**config.mk**
```make
export PLATFORM = asap7
export DESIGN_NAME = hazard_ctrl
export DESIGN_NICKNAME = d
export VERILOG_FILES = /design/src/rtl/hazard_ctrl.sv
export SDC_FILE = /design/constraint.sdc
export NUM_CORES = 1
export LEC_CHECK = 0
export ABC_CLOCK_PERIOD_IN_PS = 347
export BUFFER_PORTS_ARGS = -buffer_cell BUFx2_ASAP7_75t_R
export CAP_MARGIN = 15
export CORE_ASPECT_RATIO = 0.6
export CORE_MARGIN = 1
export CORE_UTILIZATION = 36
export CORNER = BC
export CTS_BUF_LIST = BUFx2_ASAP7_75t_R BUFx4_ASAP7_75t_R BUFx8_ASAP7_75t_R
export DETAILED_ROUTE_END_ITERATION = 12
export PLACE_DENSITY_LB_ADDON = 0.3
export SLEW_MARGIN = 10
export SYNTH_ARGS = -nofsm -noshare
export SYNTH_HDL_FRONTEND = slang
export SYNTH_SLANG_ARGS = --single-unit
```
**constraint.sdc**
```tcl
# times in ps, capacitances in fF
create_clock -name clk -period 347 [get_ports clk]
set_input_delay 0 -clock clk [delete_from_list [all_inputs] [get_ports clk]]
set_output_delay 0 -clock clk [all_outputs]
set_load 5 [all_outputs]
```
**src/rtl/hazard_ctrl.sv**
```systemverilog
// Pipeline hazard controller: MEM/WB forwarding selects, load-use stall,
// taken-branch flushes and a counter-driven multi-cycle EX hold FSM.
module hazard_ctrl #(
  parameter int ADDR_W = 5,
  parameter int NSRC   = 2,
  parameter int MD_LAT = 4
) (
  input  logic                   clk,
  input  logic                   reset,
  input  logic [NSRC*ADDR_W-1:0] RsD,
  input  logic [NSRC*ADDR_W-1:0] RsE,
  input  logic [ADDR_W-1:0]      RdE,
  input  logic [ADDR_W-1:0]      RdM,
  input  logic [ADDR_W-1:0]      RdW,
  input  logic                   RegWriteM,
  input  logic                   RegWriteW,
  input  logic                   MemReadE,
  input  logic                   MultiCycleE,
  input  logic                   PCSrcE,
  output logic [2*NSRC-1:0]      ForwardE,
  output logic                   StallF,
  output logic                   StallD,
  output logic                   StallE,
  output logic                   FlushD,
  output logic                   FlushE,
  output logic                   FlushM,
  output logic                   Busy
);

  localparam int CNT_W = (MD_LAT > 2) ? $clog2(MD_LAT) : 1;

  typedef enum logic {IDLE, BUSY} state_t;

  state_t            state;
  logic [CNT_W-1:0]  cnt;
  logic              mc_stall;
  logic              lu;
  logic [ADDR_W-1:0] src;

  // Per-source forwarding; the M stage result is newer, so it wins over W.
  always_comb begin
    ForwardE = '0;
    src      = '0;
    for (int unsigned i = 0; i < NSRC; i++) begin
      src = RsE[i*ADDR_W +: ADDR_W];
      if (RegWriteM && (src == RdM) && (src != '0))
        ForwardE[2*i +: 2] = 2'b10;
      else if (RegWriteW && (src == RdW) && (src != '0))
        ForwardE[2*i +: 2] = 2'b01;
    end
  end

  always_comb begin
    lu = 1'b0;
    for (int unsigned i = 0; i < NSRC; i++) begin
      if (RsD[i*ADDR_W +: ADDR_W] == RdE)
        lu = 1'b1;
    end
    lu = lu & MemReadE & (RdE != '0);
  end

  // The trigger cycle stalls from IDLE; the release cycle (cnt == 0) does not.
  assign mc_stall = ((state == IDLE) && MultiCycleE && !reset) ||
                    ((state == BUSY) && (cnt != '0));

  always_ff @(posedge clk) begin
    if (reset) begin
      state <= IDLE;
      cnt   <= '0;
    end else begin
      case (state)
        IDLE: begin
          if (MultiCycleE) begin
            state <= BUSY;
            cnt   <= CNT_W'(MD_LAT - 2);
          end
        end
        BUSY: begin
          if (cnt != '0)
            cnt <= cnt - 1'b1;
          else
            state <= IDLE;
        end
        default: begin
          state <= IDLE;
          cnt   <= '0;
        end
      endcase
    end
  end

  assign StallF = mc_stall | (lu & ~PCSrcE & ~mc_stall);
  assign StallD = StallF;
  assign StallE = mc_stall;
  assign FlushM = mc_stall;
  assign FlushE = ~mc_stall & (PCSrcE | lu);
  assign FlushD = ~mc_stall & PCSrcE;
  assign Busy   = (state == BUSY);

endmodule

```
# Word-level counts from Yosys, hierarchy flattened
# Cells that the tools add are included.
dict set report op_classes {
  addsub 1
  n_mul 0
  n_div 0
  magnitude_cmp 0
  n_eq_ne 8
  shifts 0
  n_mux 12
  n_bitwise 11
  n_reduce_logical 18
}
# op count
set ops {}
lappend ops {{$eq 5x5->1} 6}
lappend ops {{$reduce_bool 5->1} 3}
lappend ops {{$logic_and 1x1->1} 11}
lappend ops {{$mux 2} 4}
lappend ops {{$and 1x1->1} 6}
lappend ops {{$mux 1} 6}
lappend ops {{$pmux 2 s2} 1}
lappend ops {{$not 1->1} 3}
lappend ops {{$ne 2x1->1 const B} 1}
lappend ops {{$ne 2x2->1 const B} 1}
lappend ops {{$or 1x1->1} 2}
lappend ops {{$pmux 1 s2} 1}
lappend ops {{$reduce_and 2->1} 1}
lappend ops {{$reduce_bool 2->1} 1}
lappend ops {{$sub 2x1->2 const B} 1}
lappend ops {{$logic_not 1->1} 1}
lappend ops {{$logic_or 1x1->1} 1}
dict set report word_totals {
  reg_bits 3
  latch_bits 0
  ramBits 0
  mem_bits_ro 0
  output_inout_bits 11
  wordCells 52
  memories 0
}

# Logic depth before layout (Yosys ltp)
# Gate-level depths: netlist of run 1.
dict set report logic_depth {
  ltp_word 8
  ltp_mapped 6
}

# Least setup slack after synthesis of run 1
# No wires, ideal clock.
dict set report synth_timing {
  kind {register -> output}
  from {register state (netlist: Busy)}
  to {output port StallF}
  t_arrival_ps 166.1
  path_slack_ps 180.9
  stages_incl_launch_ff 7
  cell_sequence {DFFHQNx1 INVx2 AND3x1 AO21x2 INVx2 AO21x2 BUFx2}
}
dict set report synth_via {
  elab_chain_cells 7
  word_cells_on_any_way 8
}
# element line_no
set synth_lines {}
lappend synth_lines {{start: declaration} 34} ;# state_t state;
lappend synth_lines {{start signal: assignment} 68} ;# state <= IDLE;
lappend synth_lines {{start signal: assignment} 74} ;# state <= BUSY;
lappend synth_lines {{start signal: assignment} 82} ;# state <= IDLE;
lappend synth_lines {{$not 1->1} n/a}
lappend synth_lines {{$logic_and 1x1->1 (2 in a row)} 63} ;# assign mc_stall = ((state == IDLE) && MultiCycleE && !reset) ||
lappend synth_lines {{$logic_or 1x1->1 (*)} 63}
lappend synth_lines {{via FlushM} 26} ;# output logic FlushM,
lappend synth_lines {{$not 1->1} 92} ;# assign StallF = mc_stall | (lu & ~PCSrcE & ~mc_stall);
lappend synth_lines {{$and 1x1->1} 92}
lappend synth_lines {{$or 1x1->1 (*)} 92}
lappend synth_lines {{end: declaration} 21} ;# output logic StallF,
# Mark *: on every way through the listed nets, which the timed path passes. The rest lies on a longest branch.

# Final worst setup path of run 1
dict set report layout_timing {
  from {register state (netlist: Busy)}
  to {output port StallD}
}
dict set report layout_via {
  elab_chain_cells 7
  word_cells_on_any_way 8
}
# element line_no
set layout_lines {}
lappend layout_lines {{$not 1->1} n/a}
lappend layout_lines {{$logic_and 1x1->1 (2 in a row)} 63}
lappend layout_lines {{$logic_or 1x1->1 (*)} 63}
lappend layout_lines {{$not 1->1} 92}
lappend layout_lines {{$and 1x1->1} 92}
lappend layout_lines {{$or 1x1->1 (*)} 92}
lappend layout_lines {{end: declaration} 22} ;# output logic StallD,
# Mark *: on every way between the ends. The rest lies on a longest branch, timed or not.

==> results.yml, run 1 <==
outcome:
  outcome: "finished, final reports clean"
sta:
  tightestPinTransition_ps: 36.4
  finalClockSkew_ps: 0.904
  fin_crit_ps: 172
  worst_slack_ps: 175
  fmax_mhz: 5820
  final-max-slew-violation-count: 0
  timing.setup.tns_ps: 0
  hold_viol: 0
  fin_hold_ws_ps: 7.63
  setup_viol: 0
  rsz0062_at_grt: "false"
  period_share_pct: 49.6
  slew-limit-headroom_pct: 88.6
route:
  avgRoutedWirePerCell_um: 1.52
  drtIter0Drc: 3
  vias: 863
  via_per_inst: 5.46
  routed_wl_um: 240
  drc_errors: 0
  antenna_left: 0
  firstDrtPassIters: 2
placed_design:
  globalplace.congestion: 0.558
  place_ws_ps: 204
  hpwl_um: 225
  port_buffers: 52
synth:
  synth-seq-area-share_pct: 9.08
  syn_area_sq_um: 9.64
  synthDistinctLibCells: 19
  synth.top_cells.by_count: "XNOR2x2 (18), XNOR2x1 (12), AND3x1 (5), INVx1 (5)"
  syn_inst: 73
  syn-num-nets: 115
  synthArstFlopShare_pct: 0
  synth_area_leaders: "XNOR2x2 (30%), XNOR2x1 (22%), DFFHQNx1 (9.1%)"
  yosys_warnings: 1
  ys.flop_type: "DFFHQNx1"
  synth-seq-cells: 3
  synth.most_common_cell: "XNOR2x2"
  synth.largest_area_cell: "XNOR2x2"
  synth_top_cell_area_share_pct: 30.0
  syn_area_per_cell_sq_um: 0.132
floorplanning:
  initial_core_util_pct: 38.4
  io_pins: 53
  rows: 14
  die_area_sq_um: 52.1
  die_h_um: 6.01
  coreArea_sq_um: 25.1
  die_w_um: 8.68
cells_and_area:
  fin_nets: 173
  post-route-util_pct: 58.2
  drive_above_1_share_pct: 70.0
  num_antenna_cells: 0
  syn_to_final_growth_pct: 51.6
clocking:
  clkLatencyLatePin_ps: 25
  hold_buffers: 3
  htree_levels: 1
  post-cts-setup-buffers: 0
  cts.clk_slew.worst_paths_ps: 7
  clock_tree.root_cell: "BUFx2"
  clkSinkCount: 3
  cts_resized: 0
  cts.path.max_buffers: 2
  cts_tree: "built"
  cts_made_buffers: 3
global_route:
  grt_max_degree: 6
  top_usage_layer: "M2"
  grt_pass1_vias: 928
  m4_usage_pct: 3.28
  grt_overflow_total: 0
  grtUsagem2_pct: 12.4
  m3_usage_pct: 9.59
  grt_first_pass_wirelength_um: 388
  grtUsageTotal_pct: 5.88
worst_setup_path:
  reg2reg_slack_ps: 233
  regToRegEndpoint: "Busy"
  endpoint_kind: "primary output"
  worst-path-max-fanout: 5
  start_kind: "flop"
  timing.rr.start: "Busy"
  critPathRequiredTime_ps: 347
  r2r_cells: 4
  cp_data_arrival_time_ps: 172
  path_class: "flop to primary output"
power_and_ir_drop:
  p_per_area_nw_per_um2: 6630
  ir_worst_vdd_uv: 873
  p_leak_nw: 9.93
job:
  max_cap_viol_count: 0
worst_hold_path:
  hp-class: "primary input to flop"
  hp-start: "reset"
  hold_depth: 4
  holdPathEnd: "cnt[0]"
[per-layer routing]
layer | share of wire [%] | wire length [um]
M6 | 0 | 0
M5 | 12 | 28
M7 | 0 | 0
M4 | 13 | 32
M3 | 37 | 88
M2 | 38 | 90
[stage by stage]
stage / instances / cell area [sq um] / total power, mW
final: 158 / 14.6 / 0.0968
after global placement: 151 / 14.1 / 0.0740
after global routing: 158 / 14.6 / 0.100
after floorplan: 73 / 9.64 / 0.0528
after CTS: 158 / 14.6 / 0.0971
after detailed placement: 151 / 14.1 / 0.0744
[cells in the final DEF (no fill, tap or decap), drive strengths merged]
| cell type | n |
|---|---|
| OA211 | 1 |
| AND5 | 2 |
| AO21 | 2 |
| OA21 | 4 |
| AND3 | 5 |
| AND2 | 1 |
| AOI211 | 1 |
| BUF | 59 |
| NOR2 | 3 |
| INV | 7 |
| OR5 | 3 |
| AND4 | 6 |
| NAND2 | 3 |
| DFFHQN | 3 |
| XNOR2 | 30 |
[worst max-delay path by stage]
| stage | to | start | slack (ps) |
|---|---|---|---|
| floorplan | StallF | Busy | 181 |
| global placement | StallF | Busy | 207 |
| detailed placement | StallD | Busy | 204 |
| CTS | StallF | Busy | 177 |
| global route | StallF | Busy | 169 |
| finish | StallD | Busy | 175 |
[worst max-delay path: stages, from the launching register on]
cell and delay (ps):
DFFHQNx1 47, INVx2 12, AND3x1 23, AO21x2 18, INVx2 7, AO21x2 19
BUFx2 19
[final cells by class]
cell class	instances	area [sq um]
Timing Repair Buffer	55	4.01
Tap cell	28	0.816
Multi-Input combinational cell	61	8.28
Inverter	7	0.335
Clock buffer	4	0.292
Sequential cell	3	0.875
Fill cell	147	10.5
[power by group]
group / leakage, nW / switching (mW) / internal (mW) / total (mW)
clock network: 0.174 / 0.00687 / 0.0150 / 0.0219
registers: 0.484 / 0.00121 / 0.0144 / 0.0156
logic: 9.28 / 0.0253 / 0.0340 / 0.0594
[cells by family after synthesis]
group / Yosys count / synth area share [%]
buffers and inverters: 9 / 4.99
DFF: 3 / 9.08
AOI/OAI and AO/OA: 8 / 9.38
xor gates and xnor gates: 30 / 51.7
and+or+nand+nor: 23 / 24.8
[state kept, by name (all words and copies together) (netlist names)]
register,flops
cnt,2
Busy,1
No activity file was read; power rests on OpenSTA's default activity.
==> run 2, diff against run 1 <==
--- a/config.mk
+++ b/config.mk
@@ -5,7 +5,7 @@
 export SDC_FILE = /design/constraint.sdc
 export NUM_CORES = 1
 export LEC_CHECK = 0
-export ABC_CLOCK_PERIOD_IN_PS = 347
+export ABC_CLOCK_PERIOD_IN_PS = 150
 export BUFFER_PORTS_ARGS = -buffer_cell BUFx2_ASAP7_75t_R
 export CAP_MARGIN = 15
 export CORE_ASPECT_RATIO = 0.6
==> constraint.sdc (replaced) <==
# times in ps, capacitances in fF
create_clock -name clk -period 150 [get_ports clk]
set_input_delay 0 -clock clk [delete_from_list [all_inputs] [get_ports clk]]
set_output_delay 0 -clock clk [all_outputs]
set_load 5 [all_outputs]
==> results.yml, run 2 (synthesis results as in run 1) <==
outcome:
  outcome: "finished with violations"
  violations: "negative setup slack"
floorplanning:
  rows: 14
  initial_core_util_pct: 38.4
  die_w_um: 8.68
  die_area_sq_um: 52.1
  coreArea_sq_um: 25.1
  io_pins: 53
  die_h_um: 6.01
worst_setup_path:
  crit_start: "Busy"
  timing.rr.start: "Busy"
  path_cells: "INVx2, AND3x1, AO21x2, INVx3, AO21x2, BUFx6f"
  path_class: "flop to primary output"
  endpoint_kind: "primary output"
  critPathRequiredTime_ps: 150
  crit_slowest_cell: "DFFHQNx1"
  path_delay_family: "flip-flops"
  max_stage_delay_ps: 39
  r2r_cells: 5
  cp_data_arrival_time_ps: 155
  critPathBufInv: 3
  crit_top_cell: "AO21x2"
  worst-path-max-fanout: 3
  start_kind: "flop"
  regToRegEndpoint: "Busy"
  reg2reg_slack_ps: 40
  endpoint: "StallF"
  cp.depth: 6
power_and_ir_drop:
  clkPwrFrac_pct: 21.4
  total_power_mw: 0.234
  ir_worst_vdd_uv: 2750
  p_int_mw: 0.155
  p_per_area_nw_per_um2: 15600
  share_comb_of_total_power_pct: 63.6
  netSwitchingPower_mw: 0.0796
  p_sw_share_pct: 33.9
  seq_power_share_pct: 15.0
  p_leak_nw: 10.4
sta:
  slew-limit-headroom_pct: 91.0
  fin_hold_ws_ps: 8.91
  tightestPinTransition_ps: 29.0
  fmax_mhz: 6440
  rsz0062_at_grt: "true"
  hold_viol: 0
  final-max-slew-violation-count: 0
  setup_viol: 2
  finalClockSkew_ps: 0.766
  worst_slack_ps: -5.21
  period_share_pct: 103
  fin_crit_ps: 155
clocking:
  clkSinkCount: 3
  cts.clk_slew.worst_paths_ps: 7
  cts_made_buffers: 3
  clock_tree.root_cell: "BUFx2"
  clkLatencyLatePin_ps: 25
  cts.path.max_buffers: 2
  cts_tree: "built"
  htree_levels: 1
cells_and_area:
  regMostFlops: "cnt"
  fin_area_sq_um: 15.0
  mostFrequentLayoutCells: "BUFx2 (55), XNOR2x2 (18), XNOR2x1 (12)"
  syn_to_final_growth_pct: 56.0
  n_fill_cell: 119
  fin_nets: 175
  num_antenna_cells: 0
  final_common_cell: "BUFx2"
  largest_reg_flops: 2
  drive_above_1_share_pct: 70.5
  post-route-util_pct: 59.9
placed_design:
  place_area_sq_um: 14.2
  port_buffers: 52
  hpwl_um: 232
  globalplace.congestion: 0.516
route:
  vias: 884
  antenna_left: 0
  avgRoutedWirePerCell_um: 1.55
  drtIter0Drc: 5
  firstDrtPassIters: 2
  via_per_inst: 5.53
  drc_errors: 0
  routed_wl_um: 248
global_route:
  grt_pass1_vias: 1013
  grt_first_pass_wirelength_um: 404
  grtUsageTotal_pct: 6.09
  grt_overflow_total: 0
  grt_max_degree: 5
worst_hold_path:
  hp-class: "primary input to flop"
job:
  max_cap_viol_count: 0
run 2: stage by stage:
step                TNS [ps]  cells  setup WS [ps]
floorplan              -8.92     73          -8.92
global placement           0    152           19.5
detailed placement         0    152           18.1
CTS                    -8.97    160          -4.58
global route           -19.5    160          -9.78
finish                 -10.4    160          -5.21
run 2: worst min-delay path by stage:
stage / depth (start not counted) / slack, ps / startpoint / end
after floorplan: 1 / -4 / reset / Busy
after global placement: 2 / 11 / reset / Busy
after detailed placement: 2 / 10 / reset / Busy
after CTS: 4 / 8 / reset / cnt[0]
after global routing: 4 / 10 / reset / cnt[1]
final: 4 / 9 / reset / cnt[1]
run 2: timing repair:
action,4_1_cts,5_1_grt
setup buffers,1,0
hold buffers,3,0
hold endpoints to repair,3,0
endpoints found under the setup margin,3,4
gates resized for setup,6,4
gates cloned,0,0
run 2: worst register-to-register path, stage by stage (launching register included):
cell and delay (ps):
DFFHQNx1 39, INVx2 10, AND3x1 21, BUFx3 14, AOI211x1 6, BUFx2 16
run 2: area by class of cell:
type | count | area (sq um) | share of cell area [%]
Timing Repair Buffer | 57 | 4.42 | 29.4
Multi-Input combinational cell | 61 | 8.28 | 55.1
Sequential cell | 3 | 0.875 | 5.82
Tap cell | 28 | 0.816 | 5.43
Clock buffer | 4 | 0.292 | 1.94
Inverter | 7 | 0.350 | 2.33
run 2: metal layers:
metal / vias up / global-route usage, % / wire length, um
M6: 0 / 0 / 0
M5: 0 / 4.83 / 31
M4: 35 / 3.52 / 38
M1: 353 / - / -
M2: 412 / 12.1 / 83
M3: 84 / 10.0 / 94
M7: - / 0 / 0
run 2: power groups by stage:
stage	sequential (mW)	combinational [mW]	clock (mW)
finish	0.0352	0.149	0.0503
global route	0.0353	0.154	0.0519
detailed placement	0.0357	0.139	0
floorplan	0.0363	0.0888	0
global placement	0.0356	0.138	0
CTS	0.0351	0.147	0.0508
==> run 3, diff against run 2 <==
--- a/config.mk
+++ b/config.mk
@@ -8,13 +8,12 @@
 export ABC_CLOCK_PERIOD_IN_PS = 150
 export BUFFER_PORTS_ARGS = -buffer_cell BUFx2_ASAP7_75t_R
 export CAP_MARGIN = 15
-export CORE_ASPECT_RATIO = 0.6
-export CORE_MARGIN = 1
-export CORE_UTILIZATION = 36
+export CORE_UTILIZATION = 40
 export CORNER = BC
 export CTS_BUF_LIST = BUFx2_ASAP7_75t_R BUFx4_ASAP7_75t_R BUFx8_ASAP7_75t_R
 export DETAILED_ROUTE_END_ITERATION = 12
 export PLACE_DENSITY_LB_ADDON = 0.3
+export SKIP_CTS_REPAIR_TIMING = 1
 export SLEW_MARGIN = 10
 export SYNTH_ARGS = -nofsm -noshare
 export SYNTH_HDL_FRONTEND = slang
==> results.yml, run 3 (synthesis results as in run 1) <==
outcome:
  outcome: "finished with violations"
  violations: "negative setup slack"
clocking:
  cts.clk_slew.worst_paths_ps: 7
  cts_tree: "built"
  clkSinkCount: 3
  cts.path.max_buffers: 2
  cts_made_buffers: 3
  clkLatencyLatePin_ps: 25
  clock_tree.root_cell: "BUFx2"
  htree_levels: 1
sta:
  worst_slack_ps: -5.32
  fin_hold_ws_ps: 0.692
  tightestPinTransition_ps: 28.5
  hold_viol: 0
  final-max-slew-violation-count: 0
  finalClockSkew_ps: 0.778
  rsz0062_at_grt: "true"
  setup_viol: 2
  fmax_mhz: 6440
  fin_crit_ps: 155
  period_share_pct: 104
  slew-limit-headroom_pct: 91.1
worst_setup_path:
  regToRegEndpoint: "cnt[0]"
  crit_slowest_cell: "DFFHQNx1"
  worst-path-max-fanout: 3
  max_stage_delay_ps: 39
  reg2reg_slack_ps: 48
  r2r_cells: 3
  critPathRequiredTime_ps: 150
  path_cells: "INVx2, AND3x1, AO21x2, INVx3, AO21x2, BUFx3"
  cp_data_arrival_time_ps: 155
  crit_top_cell: "AO21x2"
  endpoint_kind: "primary output"
  start_kind: "flop"
  timing.rr.start: "Busy"
  path_class: "flop to primary output"
global_route:
  grtUsageTotal_pct: 6.10
  grt_pass1_vias: 964
  grt_first_pass_wirelength_um: 376
  grt_overflow_total: 0
  grt_max_degree: 5
cells_and_area:
  fin_nets: 174
  multi_input_area_sq_um: 8.28
  syn_to_final_growth_pct: 55.2
  post-route-util_pct: 67.1
  num_antenna_cells: 0
  largest_reg_flops: 2
  fin_area_sq_um: 15.0
  register_area_sq_um: 0.875
  regMostFlops: "cnt"
  n_fill_cell: 136
  final_common_cell: "BUFx2"
  mostFrequentLayoutCells: "BUFx2 (54), XNOR2x2 (18), XNOR2x1 (12)"
  drive_above_1_share_pct: 70.2
floorplanning:
  initial_core_util_pct: 43.2
  io_pins: 53
  die_w_um: 6.91
  coreArea_sq_um: 22.3
  die_area_sq_um: 47.7
  rows: 17
  die_h_um: 6.91
route:
  vias: 894
  avgRoutedWirePerCell_um: 1.42
  via_per_inst: 5.42
  drc_errors: 0
  drtIter0Drc: 0
  antenna_left: 0
  routed_wl_um: 235
  firstDrtPassIters: 1
power_and_ir_drop:
  p_per_area_nw_per_um2: 15200
  ir_worst_vdd_uv: 4540
  p_leak_nw: 10.2
worst_hold_path:
  hp-class: "primary input to flop"
  hold_depth: 3
  holdPathEnd: "Busy"
  hp-start: "MultiCycleE"
job:
  max_cap_viol_count: 0
placed_design:
  hpwl_um: 226
  place_area_sq_um: 14.4
  place_ws_ps: 18.7
  globalplace.congestion: 0.497
  port_buffers: 52
==> run 3: where the power goes <==
| group | switching [mW] | internal, mW |
|---|---|---|
| Clock | 0.0156 | 0.0348 |
| Combinational | 0.0598 | 0.0823 |
| Sequential | 0.00194 | 0.0332 |
| Total | 0.0773 | 0.150 |
==> run 3: final cells by class <==
type,instances,area share (%)
sequential,3,5.85
timing repair buffer,56,27.9
inverter,7,2.34
clock buffer,4,1.95
tap,34,6.63
multi-input combinational,61,55.4
==> run 3: worst max path at each step <==
stage / start / to / slack (ps) / cells past startpoint
after floorplan: Busy / StallF / -9 / 6
after global placement: Busy / StallD / 20 / 6
after detailed placement: Busy / StallF / 19 / 6
after CTS: Busy / StallF / -9 / 6
after global routing: Busy / StallF / -10 / 6
final: Busy / StallF / -5 / 6
==> run 3: worst max-delay path, delay by kind of cell (launching register included) <==
family | cells | cell delay, ps
AO/OA/AOI/OAI | 2 | 36
buffers and inverters | 3 | 33
flip-flops | 1 | 39
AND/OR/NAND/NOR | 1 | 21
==> run 3: routing by layer <==
metal / GRT usage [%] / vias to the layer above / wire [um]
M1: - / 347 / -
M2: 9.92 / 432 / 66
M3: 11.1 / 75 / 106
M4: 3.43 / 40 / 25
M5: 5.95 / 0 / 37
M6: 0 / 0 / 0
M7: 0 / - / 0
==> run 3: through the flow <==
step	total power, mW	setup TNS (ps)	std cells
finish	0.228	-10.6	165
global route	0.235	-18.8	165
CTS	0.224	-18.1	162
detailed placement	0.173	0	158
global placement	0.172	0	158
floorplan	0.125	-8.92	73
